**config.mk**
```make
export PLATFORM = asap7
export DESIGN_NAME = alu_muldiv
export DESIGN_NICKNAME = d
export VERILOG_FILES = /design/src/rtl/alu_muldiv.sv
export SDC_FILE = /design/constraint.sdc
export NUM_CORES = 1
export LEC_CHECK = 0
export BUFFER_PORTS_ARGS = -buffer_cell BUFx2_ASAP7_75t_R
export CORE_MARGIN = 1
export CORE_UTILIZATION = 35
export CORNER = BC
export CTS_CLUSTER_SIZE = 20
export DETAILED_ROUTE_END_ITERATION = 10
export PLACE_DENSITY_LB_ADDON = 0.1
export SYNTH_ARGS = -nofsm -noshare
export SYNTH_HDL_FRONTEND = slang
export SYNTH_SLANG_ARGS = --single-unit
```
**constraint.sdc**
```tcl
# times in ps, capacitances in fF
create_clock -name clk_i -period 1170 [get_ports clk_i]
set_input_delay 117 -clock clk_i [delete_from_list [all_inputs] [get_ports clk_i]]
set_output_delay 117 -clock clk_i [all_outputs]
set_load 1 [all_outputs]
```
**src/rtl/alu_muldiv.sv**
```systemverilog
// Iterative multiply/divide unit beside the EX-stage ALU.
// Shift-add multiplier, restoring divider, and the HI/LO pair.
module alu_muldiv #(
  parameter int WIDTH = 32,
  parameter int CNTW  = $clog2(WIDTH) + 1
) (
  input  logic             clk_i,
  input  logic             rst_n_i,
  input  logic             start_i,
  input  logic [2:0]       op_i,
  input  logic [WIDTH-1:0] src0_i,
  input  logic [WIDTH-1:0] src1_i,
  input  logic             cancel_i,
  output logic             ready_o,
  output logic             busy_o,
  output logic             done_o,
  output logic             dbz_o,
  output logic [WIDTH-1:0] hi_o,
  output logic [WIDTH-1:0] lo_o
);

  typedef enum logic [1:0] {IDLE, CALC, FIX} state_t;

  state_t state, state_nxt;

  logic [WIDTH-1:0] acc_hi;
  logic [WIDTH-1:0] acc_lo;
  logic [WIDTH-1:0] opnd;
  logic [CNTW-1:0]  cnt;
  logic             is_div;
  logic             neg_res;
  logic             neg_rem;
  logic             dbz;

  logic op_mul, op_div, op_sgn;
  logic op_mthi, op_mtlo;
  logic accept, go, finish;

  assign op_mul  = (op_i == 3'd0) | (op_i == 3'd1);
  assign op_div  = (op_i == 3'd2) | (op_i == 3'd3);
  assign op_sgn  = (op_i == 3'd0) | (op_i == 3'd2);
  assign op_mthi = (op_i == 3'd4);
  assign op_mtlo = (op_i == 3'd5);

  assign accept = (state == IDLE) & start_i & ~cancel_i;
  assign go     = accept & (op_mul | op_div);
  assign finish = (state == FIX) & ~cancel_i;

  assign ready_o = (state == IDLE);
  assign busy_o  = ~ready_o;

  logic [WIDTH-1:0] abs0, abs1;

  assign abs0 = (op_sgn & src0_i[WIDTH-1]) ? -src0_i : src0_i;
  assign abs1 = (op_sgn & src1_i[WIDTH-1]) ? -src1_i : src1_i;

  logic [WIDTH:0]   mul_sum;
  logic [WIDTH:0]   div_sh;
  logic             div_ge;
  logic [WIDTH-1:0] rem_sub;

  assign mul_sum = {1'b0, acc_hi}
                 + (acc_lo[0] ? {1'b0, opnd} : '0);
  // 33-bit compare; the kept difference always fits in WIDTH bits
  assign div_sh  = {acc_hi, acc_lo[WIDTH-1]};
  assign div_ge  = (div_sh >= {1'b0, opnd});
  assign rem_sub = div_sh[WIDTH-1:0] - opnd;

  logic [2*WIDTH-1:0] prod, prod_fix;
  logic [WIDTH-1:0]   quo_fix, rem_fix;

  assign prod     = {acc_hi, acc_lo};
  assign prod_fix = neg_res ? -prod : prod;
  assign quo_fix  = dbz ? '1 : (neg_res ? -acc_lo : acc_lo);
  assign rem_fix  = neg_rem ? -acc_hi : acc_hi;

  always_ff @(posedge clk_i or negedge rst_n_i) begin
    if (!rst_n_i) state <= IDLE;
    else          state <= state_nxt;
  end

  always_comb begin
    state_nxt = state;
    unique case (state)
      IDLE: if (go) state_nxt = CALC;
      CALC: begin
        if (cancel_i)
          state_nxt = IDLE;
        else if (cnt == CNTW'(1))
          state_nxt = FIX;
      end
      FIX:     state_nxt = IDLE;
      default: state_nxt = IDLE;
    endcase
  end

  always_ff @(posedge clk_i or negedge rst_n_i) begin
    if (!rst_n_i) begin
      acc_hi  <= '0;
      acc_lo  <= '0;
      opnd    <= '0;
      cnt     <= '0;
      is_div  <= 1'b0;
      neg_res <= 1'b0;
      neg_rem <= 1'b0;
      dbz     <= 1'b0;
    end else if (go) begin
      acc_hi  <= '0;
      acc_lo  <= op_div ? abs0 : abs1;
      opnd    <= op_div ? abs1 : abs0;
      cnt     <= CNTW'(WIDTH);
      is_div  <= op_div;
      neg_res <= op_sgn & (src0_i[WIDTH-1] ^ src1_i[WIDTH-1]);
      neg_rem <= op_sgn & src0_i[WIDTH-1];
      dbz     <= op_div & (src1_i == '0);
    end else if (state == CALC) begin
      cnt <= cnt - CNTW'(1);
      if (is_div) begin
        acc_hi <= div_ge ? rem_sub : div_sh[WIDTH-1:0];
        acc_lo <= {acc_lo[WIDTH-2:0], div_ge};
      end else begin
        acc_hi <= mul_sum[WIDTH:1];
        acc_lo <= {mul_sum[0], acc_lo[WIDTH-1:1]};
      end
    end
  end

  always_ff @(posedge clk_i or negedge rst_n_i) begin
    if (!rst_n_i) begin
      hi_o   <= '0;
      lo_o   <= '0;
      done_o <= 1'b0;
      dbz_o  <= 1'b0;
    end else begin
      done_o <= finish;
      dbz_o  <= finish & dbz;
      if (accept & op_mthi) hi_o <= src0_i;
      if (accept & op_mtlo) lo_o <= src0_i;
      if (finish) begin
        hi_o <= is_div ? rem_fix : prod_fix[2*WIDTH-1:WIDTH];
        lo_o <= is_div ? quo_fix : prod_fix[WIDTH-1:0];
      end
    end
  end

endmodule
```
### Word-level counts from Yosys, hierarchy flattened

Cells that the tools add are included.

* register bits: 174
* bits in latches: 0
* memory bits (writable): 0
* ROM bits: 0
* input port bits: 71
* output and inout port bits: 68
* logic and storage cells: 85
* memories: 0

* add/subtract/negate cells: 8
* multiply operators: 0
* div/mod/pow operators: 0
* $lt $le $gt $ge: 1
* eq/ne operators: 10
* shift operators: 0
* mux-type cells: 28
* bitwise logic cells: 18
* reduce and logical (&&, ||, !) cells: 7

Operators by type and width (number)
* two-way mux 32 bit: 21
* negation 32 bit: 4
* two-way mux 64 bit: 1
* negation 64 bit: 1
* adder 32 x 32 -> 33 bit: 1
* greater-or-equal comparator 33 x 32 -> 1 bit: 1
* logical NOT 32 bit: 1
* subtractor 32 bit: 1
* two-way mux 6 bit: 2
* bitwise AND 1 bit: 11
* == test 3 x 2 -> 1 bit, second input constant: 2
* == test 3 bit, second input constant: 2
* == test 6 x 1 -> 1 bit, second input constant: 1
* two-way mux 2 bit: 3
* nonzero test 2 bit: 3
* subtractor 6 x 1 -> 6 bit, second input constant: 1
* bitwise OR 1 bit: 4
* case mux 2 bit (2 select lines): 1
* == test 3 x 1 -> 1 bit, second input constant: 1
* logical NOT 3 bit: 1
* inequality test 3 bit, second input constant: 1
* == test 2 x 1 -> 1 bit, second input constant: 1
* == test 2 bit, second input constant: 1
* logical NOT 2 bit: 1
* other kinds (4): 5

### Longest topological paths before layout

Gate-level depths: netlist (run 1).

* depth after elaboration: 6
* depth in mapped cells: 17
* depth with buffers taken out: 12

### Worst setup path before layout (run 1)

OpenSTA, ideal clock, no wires.

* path type: register to register
* start point: register acc_lo[0]
* end point: register acc_hi[29]
* arrival time: 464.0 ps
* data required time: 1155.2 ps
* setup slack: 691.2 ps
* stages on the path, launching flop included: 18
* period minus slack after synthesis: 478.8 ps
* cell sequence: DFFASRHQNx1 -> BUFx2 -> BUFx2 -> BUFx2 -> BUFx2 -> BUFx2 -> BUFx2 -> OR3x1 -> FAx1 -> OA21x2 -> AO32x1 -> OA211x2 -> OR3x1 -> AO21x1 -> AO21x1 -> AO221x1 -> XOR2x2 -> AO222x2

* longest elaborated chain between the ends: 5

RTL lines
* start, declared: line 27 `logic [WIDTH-1:0] acc_lo;`
* start signal, assigned: line 109 `acc_lo <= op_div ? abs0 : abs1;`
* start signal, assigned: line 120 `acc_lo <= {acc_lo[WIDTH-2:0], div_ge};`
* start signal, assigned: line 123 `acc_lo <= {mul_sum[0], acc_lo[WIDTH-1:1]};`
* two-way mux 32 bit: line 63 `+ (acc_lo[0] ? {1'b0, opnd} : '0);`
* adder 32 x 32 -> 33 bit: line 63
* two-way mux 32 bit: line 118 `if (is_div) begin`
* two-way mux 32 bit: line 116 `end else if (state == CALC) begin`
* two-way mux 32 bit: line 107 `end else if (go) begin`
* end signal, assigned: line 119 `acc_hi <= div_ge ? rem_sub : div_sh[WIDTH-1:0];`
* end signal, assigned: line 122 `acc_hi <= mul_sum[WIDTH:1];`
* end, declared: line 26 `logic [WIDTH-1:0] acc_hi;`

No other way between the ends. The select of a mux whose other input is x is not followed.
A chain may end at the register's enable or synchronous reset.

### Worst setup path in the final report (run 1)

* start point: register acc_hi[10]
* end point: register acc_hi[27]

* longest elaborated chain between the ends: 5
* elaborated cells on any way between the ends: 7

RTL lines (line)
* subtractor 32 bit / greater-or-equal comparator 33 x 32 -> 1 bit (equally long branches): 67, 66
* two-way mux 32 bit: 119
* two-way mux 32 bit *: 118
* two-way mux 32 bit *: 116
* two-way mux 32 bit *: 107

Mark *: on every way between the ends. The rest lies on a longest branch, timed or not. The select of a mux whose other input is x is not followed.

==> run_results.csv, run 1 <==
group,metric,value,unit
global_route,track_usage,11.78,%
synth,yosysWarnings,1,
power,cellPowerDensity,7425,nW/um^2
timing,rsz0062_at_grt,"false",
drt,wl_per_cell,3.419,um
clock_tree,clock_sinks,174,
synth,yosys.area.top_type_share,23.97,%
setup_path,reg2reg_slack,698,ps
setup_path,criticalPathCategory,"flop to flop",
clock_tree,cts_buffers,17,
final_layout,final_area,298.0,sq um
global_route,grt_overflow_total,0,
final_layout,multi_input_area,189.0,sq um
floorplan,die_h,30.04,um
synth,async_flop_share,100.0,%
clock_tree,cts_post_setup_buffers_inserted,0,
run,cap_violations,0,
setup_path,critPathLaunchType,"flop",
timing,finalCritPeriodShare,40.34,%
setup_path,crit_chain,"INVx1, AO22x1, AO32x1, AO211x2, AOI221x1, AO21x1, NAND2x1, AND5x1, XNOR2x2, AO222x2",
placement,gp_congestion,0.6125,
drt,antenna_left,0,
global_route,grt_pass1_vias,18960,
setup_path,r2r-start,"acc_hi[10]",
final_layout,insertedDiodeCount,0,
clock_tree,path_clk_slew,12,ps
synth,syn_inst,2191,
clock_tree,post_cts_resize_count,0,
worst_hold_path,hold_depth,1,
timing,drv_slew,57,
synth,ys_seq_area_share,23.97,%
setup_path,r2r-end,"acc_hi[27]",
drt,wl,8991,um
drt,drc,0,
synth,yosys.area.top_type,"DFFASRHQNx1",
floorplan,core,777.9,sq um
placement,place_area,288.8,sq um
power,max-vdd-ir-drop,2.713,mV
floorplan,io_pins,139,
setup_path,crit_family,"compound AO/OA/AOI/OAI gates",
synth,syn_area_per_cell,0.1256,sq um
timing,skew,12.89,ps
setup_path,crit_path_end_kind,"flop",
timing,slew_headroom,-34.48,%
drt,viasPerCell,8.585,
worst_hold_path,min_from,"acc_lo[10]",
floorplan,num_rows,103,
global_route,grt_max_degree,95,
clock_tree,ctsHoldBuffers,0,
floorplan,dieWidth,30.04,um
clock_tree,htreeDepth,4,
placement,place_hpwl,6773,um
setup_path,path_max_fanout,32,
timing,finalSetupViolations,0,
power,leakagePower,181.4,nW
setup_path,critPathBufInv,1,
synth,ys_ff_latch,174,
setup_path,required,1225,ps
setup_path,reg2reg_depth,10,
clock_tree,cts_tree,"done",
timing,final_hold_viol_count,0,
setup_path,slowest_stage,"NAND2x1",
timing,tns,0,ps
final_layout,regArea,65.96,sq um
status,violations,"max-slew violations",
floorplan,start_util,35.37,%
setup_path,critPathMaxStageDelay,95,ps
clock_tree,ctsLongestPathBuffers,2,
synth,synth_top_cells_by_area,"DFFASRHQNx1 24%, XNOR2x2 13%, AO21x1 7.1%",
global_route,grt_pass1_wl,12680,um
worst_hold_path,holdPathEnd,"acc_lo[10]",
final_layout,final_common_cell,"AO21x1",
drt,via_count,22580,
setup_path,crit_arrival,527,ps
final_layout,final_nets,2432,
final_layout,layout-drive-gt1-share,41.19,%
synth,synth_ff_type,"DFFASRHQNx1",
drt,first_iter_violations,539,
synth,syn_area,275.2,sq um
drt,firstDrtPassIters,4,
synth,synth_cell_types,45,
floorplan,fp.dieArea,902.3,sq um
final_layout,area_delta_synth_final,8.292,%
status,outcome,"finished, violations left",
final_layout,final_util,38.31,%
worst_hold_path,hold_path.class,"flop to flop",
placement,io_buffers,138,
clock_tree,clk-insertion-delay-late,71,ps
final_layout,fill_cells,3957,
timing,fmaxAchievable,2.119,GHz
clock_tree,cts_root_buf,"BUFx8",
timing,fin_crit,472.0,ps
final_layout,layout_common_cells,"222 x AO21x1, 220 x XNOR2x2, 174 x DFFASRHQNx1, 174 x TIEHIx1, 171 x AND2x2",
timing,tightest_slew,430.3,ps
## metrics by stage
step / setup slack (ps) / total power [W] / hold WS [ps] / std cells
2_1_floorplan: 691.2 / 0.001719 / 44.45 / 2364
3_3_place_gp: 713.9 / 0.001934 / 48.31 / 2598
3_5_place_dp: 709.3 / 0.001934 / 48.68 / 2598
4_1_cts: 703.7 / 0.002206 / 48.92 / 2630
5_1_grt: 690.6 / 0.002278 / 51.52 / 2630
6_report: 698.0 / 0.002213 / 49.78 / 2630
## per-layer routing
layer,routed length (um),global-route usage (%)
M2,3895,29.90
M7,0,0
M6,0,0
M3,4261,23.03
M5,172,2.149
M4,662,2.336
## flip-flops by register name (all words and copies together) (netlist names)
signal,cells
acc_hi,32
acc_lo,32
hi_o,32
lo_o,32
opnd,32
cnt,6
state,2
dbz,1
dbz_o,1
done_o,1
is_div,1
neg_rem,1
neg_res,1
## worst reg2reg max path: cells and delay by family (launching register included)
kind                   cells  stage delay, ps
XOR/XNOR                   1              26
buffers and inverters      1              45
AO/OA/AOI/OAI              6             165
AND/OR/NAND/NOR            2             151
flip-flops                 1              76
## power breakdown
group | switching [W] | leakage [nW] | internal, W
Sequential | 0.000188 | 20.3 | 0.000331
Combinational | 0.000632 | 154 | 0.000790
Clock | 0.000126 | 6.94 | 0.000145
Total | 0.000946 | 181 | 0.00127
## area by class of cell
| class | count | share of cell area (%) |
|---|---|---|
| multi-input combinational | 1675 | 63.44 |
| sequential | 174 | 22.14 |
| timing repair buffer | 152 | 3.836 |
| tie | 174 | 2.554 |
| tap | 258 | 2.525 |
| inverter | 165 | 2.422 |
| clock buffer | 17 | 1.781 |
| clock inverter | 15 | 1.306 |
## Yosys cell counts (3+ instances only)
master	n
OR4x1	5
AND3x1	71
OAI22x1	14
BUFx2	172
AND5x1	17
AOI221x1	4
AO32x1	49
OR3x4	5
OA22x2	4
AO222x2	23
AND2x2	171
AO22x1	15
OAI21x1	31
AOI22x1	4
AO211x2	6
OA211x2	106
DFFASRHQNx1	174
XNOR2x2	220
OA21x2	94
XOR2x2	55
AO31x2	10
AND4x1	35
AOI211x1	6
OA31x2	4
OR4x2	3
AO21x1	222
NAND2x1	146
OR2x2	56
INVx1	165
OR3x1	46
NOR2x1	88
AOI21x1	98
AO221x1	20
OR5x1	8
MAJx2	30
## kinds of logic (layout without fill, tap and decap cells)
group                    after synthesis  count (layout)  synth area share (%)
flip-flops                           174             174                 23.97
adder cells (fa/ha/maj)               32              32                 1.579
AND/OR/NAND/NOR                      655             655                 21.50
AO/OA/AOI/OAI                        713             713                 29.57
buffers and inverters                341             349                 7.339
XOR/XNOR                             275             275                 16.03
other                                  1             174               0.01590
## worst max path at each step
stage	from	end	slack [ps]	cells past startpoint
final	acc_hi[10]	acc_hi[27]	698	10
after global routing	acc_hi[10]	acc_hi[27]	691	10
after CTS	acc_hi[10]	acc_hi[27]	704	10
after detailed placement	acc_hi[10]	acc_hi[27]	709	10
after floorplan	acc_lo[0]	acc_hi[29]	691	17
after global placement	src0_i[0]	acc_lo[30]	714	11
No activity file was read; power rests on OpenSTA's default activity.
==> run 2: changes to the inputs <==
- clock period: 1170 -> 460 ps (I/O delays scaled with it)
==> run 2 against run 1 <==
The flow finishes with violations (negative hold slack). Clock skew fell by 4.9 ps. Utilization is 0.56 points higher. Final area rose by 1.5%. Power grew to 2.6 times the previous value. Sequential cell count is the same. Worst setup slack got worse by 630 ps. Clock-buffer cell count is the same. Wire length is 2.0% higher. Sequential power grew 130%.
==> run_results.csv, run 2 (synthesized netlist as in run 1, its figures left out) <==
group,metric,value,unit
global_route,grt_pass1_wl,12900,um
timing,fin_crit,396.3,ps
drt,m3_length,4447,um
timing,rsz0062_at_grt,"false",
setup_path,crit_family,"compound AO/OA/AOI/OAI gates",
final_layout,insertedDiodeCount,0,
setup_path,critPathMaxStageDelay,60,ps
drt,viasPerCell,8.536,
global_route,track_usage,12.01,%
drt,drc,0,
clock_tree,post_cts_resize_count,0,
timing,finalSetupViolations,0,
final_layout,fill_cells,3922,
timing,fmaxAchievable,2.524,GHz
global_route,grt_pass1_vias,19310,
setup_path,reg2reg_depth,12,
timing,finalCritPeriodShare,86.14,%
clock_tree,cts_post_setup_buffers_inserted,0,
setup_path,critPathBufInv,2,
setup_path,slowest_stage,"DFFASRHQNx1",
setup_path,crit_arrival,443,ps
drt,antenna_left,0,
setup_path,critPathLaunchType,"flop",
setup_path,cp_num_cells,12,
setup_path,path_max_fanout,39,
final_layout,layout-drive-gt1-share,42.43,%
setup_path,crit_chain,"BUFx6f, BUFx6f, NOR2x1, XNOR2x2, AND2x2, AO21x1, AO32x1, OR3x1, OA21x2, XOR2x2, AO32x1, OR2x2",
clock_tree,cts_tree,"done",
drt,wl_m4,764,um
clock_tree,ctsLongestPathBuffers,2,
status,violations,"negative hold slack",
timing,skew,7.939,ps
timing,holdWs,-2.653,ps
drt,wl,9173,um
power,combPwrFrac,67.2,%
power,leakagePower,186.1,nW
floorplan,num_rows,103,
power,switching_power,0.002433,W
floorplan,die_h,30.04,um
clock_tree,clk-insertion-delay-late,66,ps
power,seqPwrFrac,21.0,%
floorplan,dieWidth,30.04,um
setup_path,crit_path_end_kind,"flop",
floorplan,core,777.9,sq um
global_route,grt_overflow_total,0,
floorplan,io_pins,139,
power,clkPwrFrac,11.8,%
setup_path,required,507,ps
drt,wl_m2,3784,um
final_layout,final_common_cell,"AO21x1",
placement,io_buffers,138,
timing,tns,0,ps
clock_tree,clock_sinks,174,
global_route,grt_max_degree,93,
drt,wl_per_cell,3.421,um
placement,gp_congestion,0.6150,
status,outcome,"finished, violations left",
setup_path,criticalPathCategory,"flop to flop",
placement,place_hpwl,7014,um
drt,via_count,22890,
clock_tree,cts_root_buf,"BUFx8",
timing,final_hold_viol_count,2,
power,switching_share,42.70,%
final_layout,layout_common_cells,"222 x AO21x1, 220 x XNOR2x2, 174 x DFFASRHQNx1, 174 x TIEHIx1, 171 x AND2x2",
clock_tree,path_clk_slew,14,ps
floorplan,fp.dieArea,902.3,sq um
power,max-vdd-ir-drop,5.627,mV
run,cap_violations,0,
worst_hold_path,hold_path.class,"input port to asynchronous set/reset pin",
power,intPower,0.003264,W
drt,firstDrtPassIters,4,
clock_tree,cts_buffers,17,
final_layout,area_delta_synth_final,9.887,%
timing,slew_headroom,18.45,%
drt,first_iter_violations,504,
power,cellPowerDensity,18840,nW/um^2
timing,drv_slew,0,
timing,tightest_slew,261.0,ps
final_layout,final_nets,2483,
floorplan,start_util,35.37,%
clock_tree,htreeDepth,4,
## run 2: changes by cell type in the layout (fill, tap and decap cells not counted), sizes merged
cell / previous run / this run
CKINVDC: 10 / 9
INV: 170 / 171
BUF: 169 / 220
## run 2: power groups by stage
stage,clock (W),sequential (W),combinational (W)
after floorplan,0,0.00102,0.00336
after global placement,0,0.00120,0.00380
after detailed placement,0,0.00120,0.00380
after CTS,0.000683,0.00119,0.00381
after global routing,0.000703,0.00121,0.00395
final,0.000674,0.00120,0.00383
## run 2: path summary, 6_finish.rpt
path	from	endpoint	slack (ps)
max in group asynchronous	rst_n_i	acc_hi[23]	319
hold / removal	rst_n_i	lo_o[5]	-3
hold reg to reg	acc_lo[10]	acc_lo[10]	48
min in group clk_i	src0_i[22]	lo_o[22]	8
setup reg to reg	acc_lo[0]	acc_hi[30]	64
setup / recovery	acc_lo[0]	acc_hi[30]	64
## run 2: repair_timing
item	CTS	global route
endpoints found under the setup margin	0	0
endpoints found under the hold margin	3	0
hold buffers	2	0
## run 2: worst register-to-register path: cells and delay by family (launching register included)
| family | cells | stage delay [ps] |
|---|---|---|
| AOI/OAI and AO/OA | 4 | 80 |
| and+or+nand+nor | 4 | 117 |
| xor gates and xnor gates | 2 | 58 |
| DFF | 1 | 60 |
| buffers and inverters | 2 | 66 |
## run 2: through the flow
step	power [W]	util, %	std cells	setup WS (ps)	area, sq um
after global routing	0.005865	38.87	2681	60.09	302.4
after global placement	0.005004	37.71	2647	75.37	293.4
final	0.005697	38.87	2681	63.74	302.4
after detailed placement	0.005003	37.71	2647	73.21	293.4
after CTS	0.005686	38.87	2681	74.92	302.4
after floorplan	0.004376	-	2364	6.005	282.8
## run 2: final cells by class
class	instances	area, sq um	area share (%)
well taps	258	7.523	2.488
inverters	165	7.217	2.387
multi-input cells	1675	189.0	62.52
tie cells	174	7.611	2.517
flip-flops and latches	174	65.96	21.81
clock buffers	17	5.307	1.755
clock inverters	15	3.558	1.177
repair buffers	203	16.15	5.343
## run 2: metal layers
layer  vias up  share of wire [%]  GRT usage [%]
M1        7923                  -              -
M2       13410                 41          29.40
M3        1406                 48          24.03
M4         143                8.3          2.775
M5           2                1.9          2.265
M6           0                  0              0
M7           -                  0              0
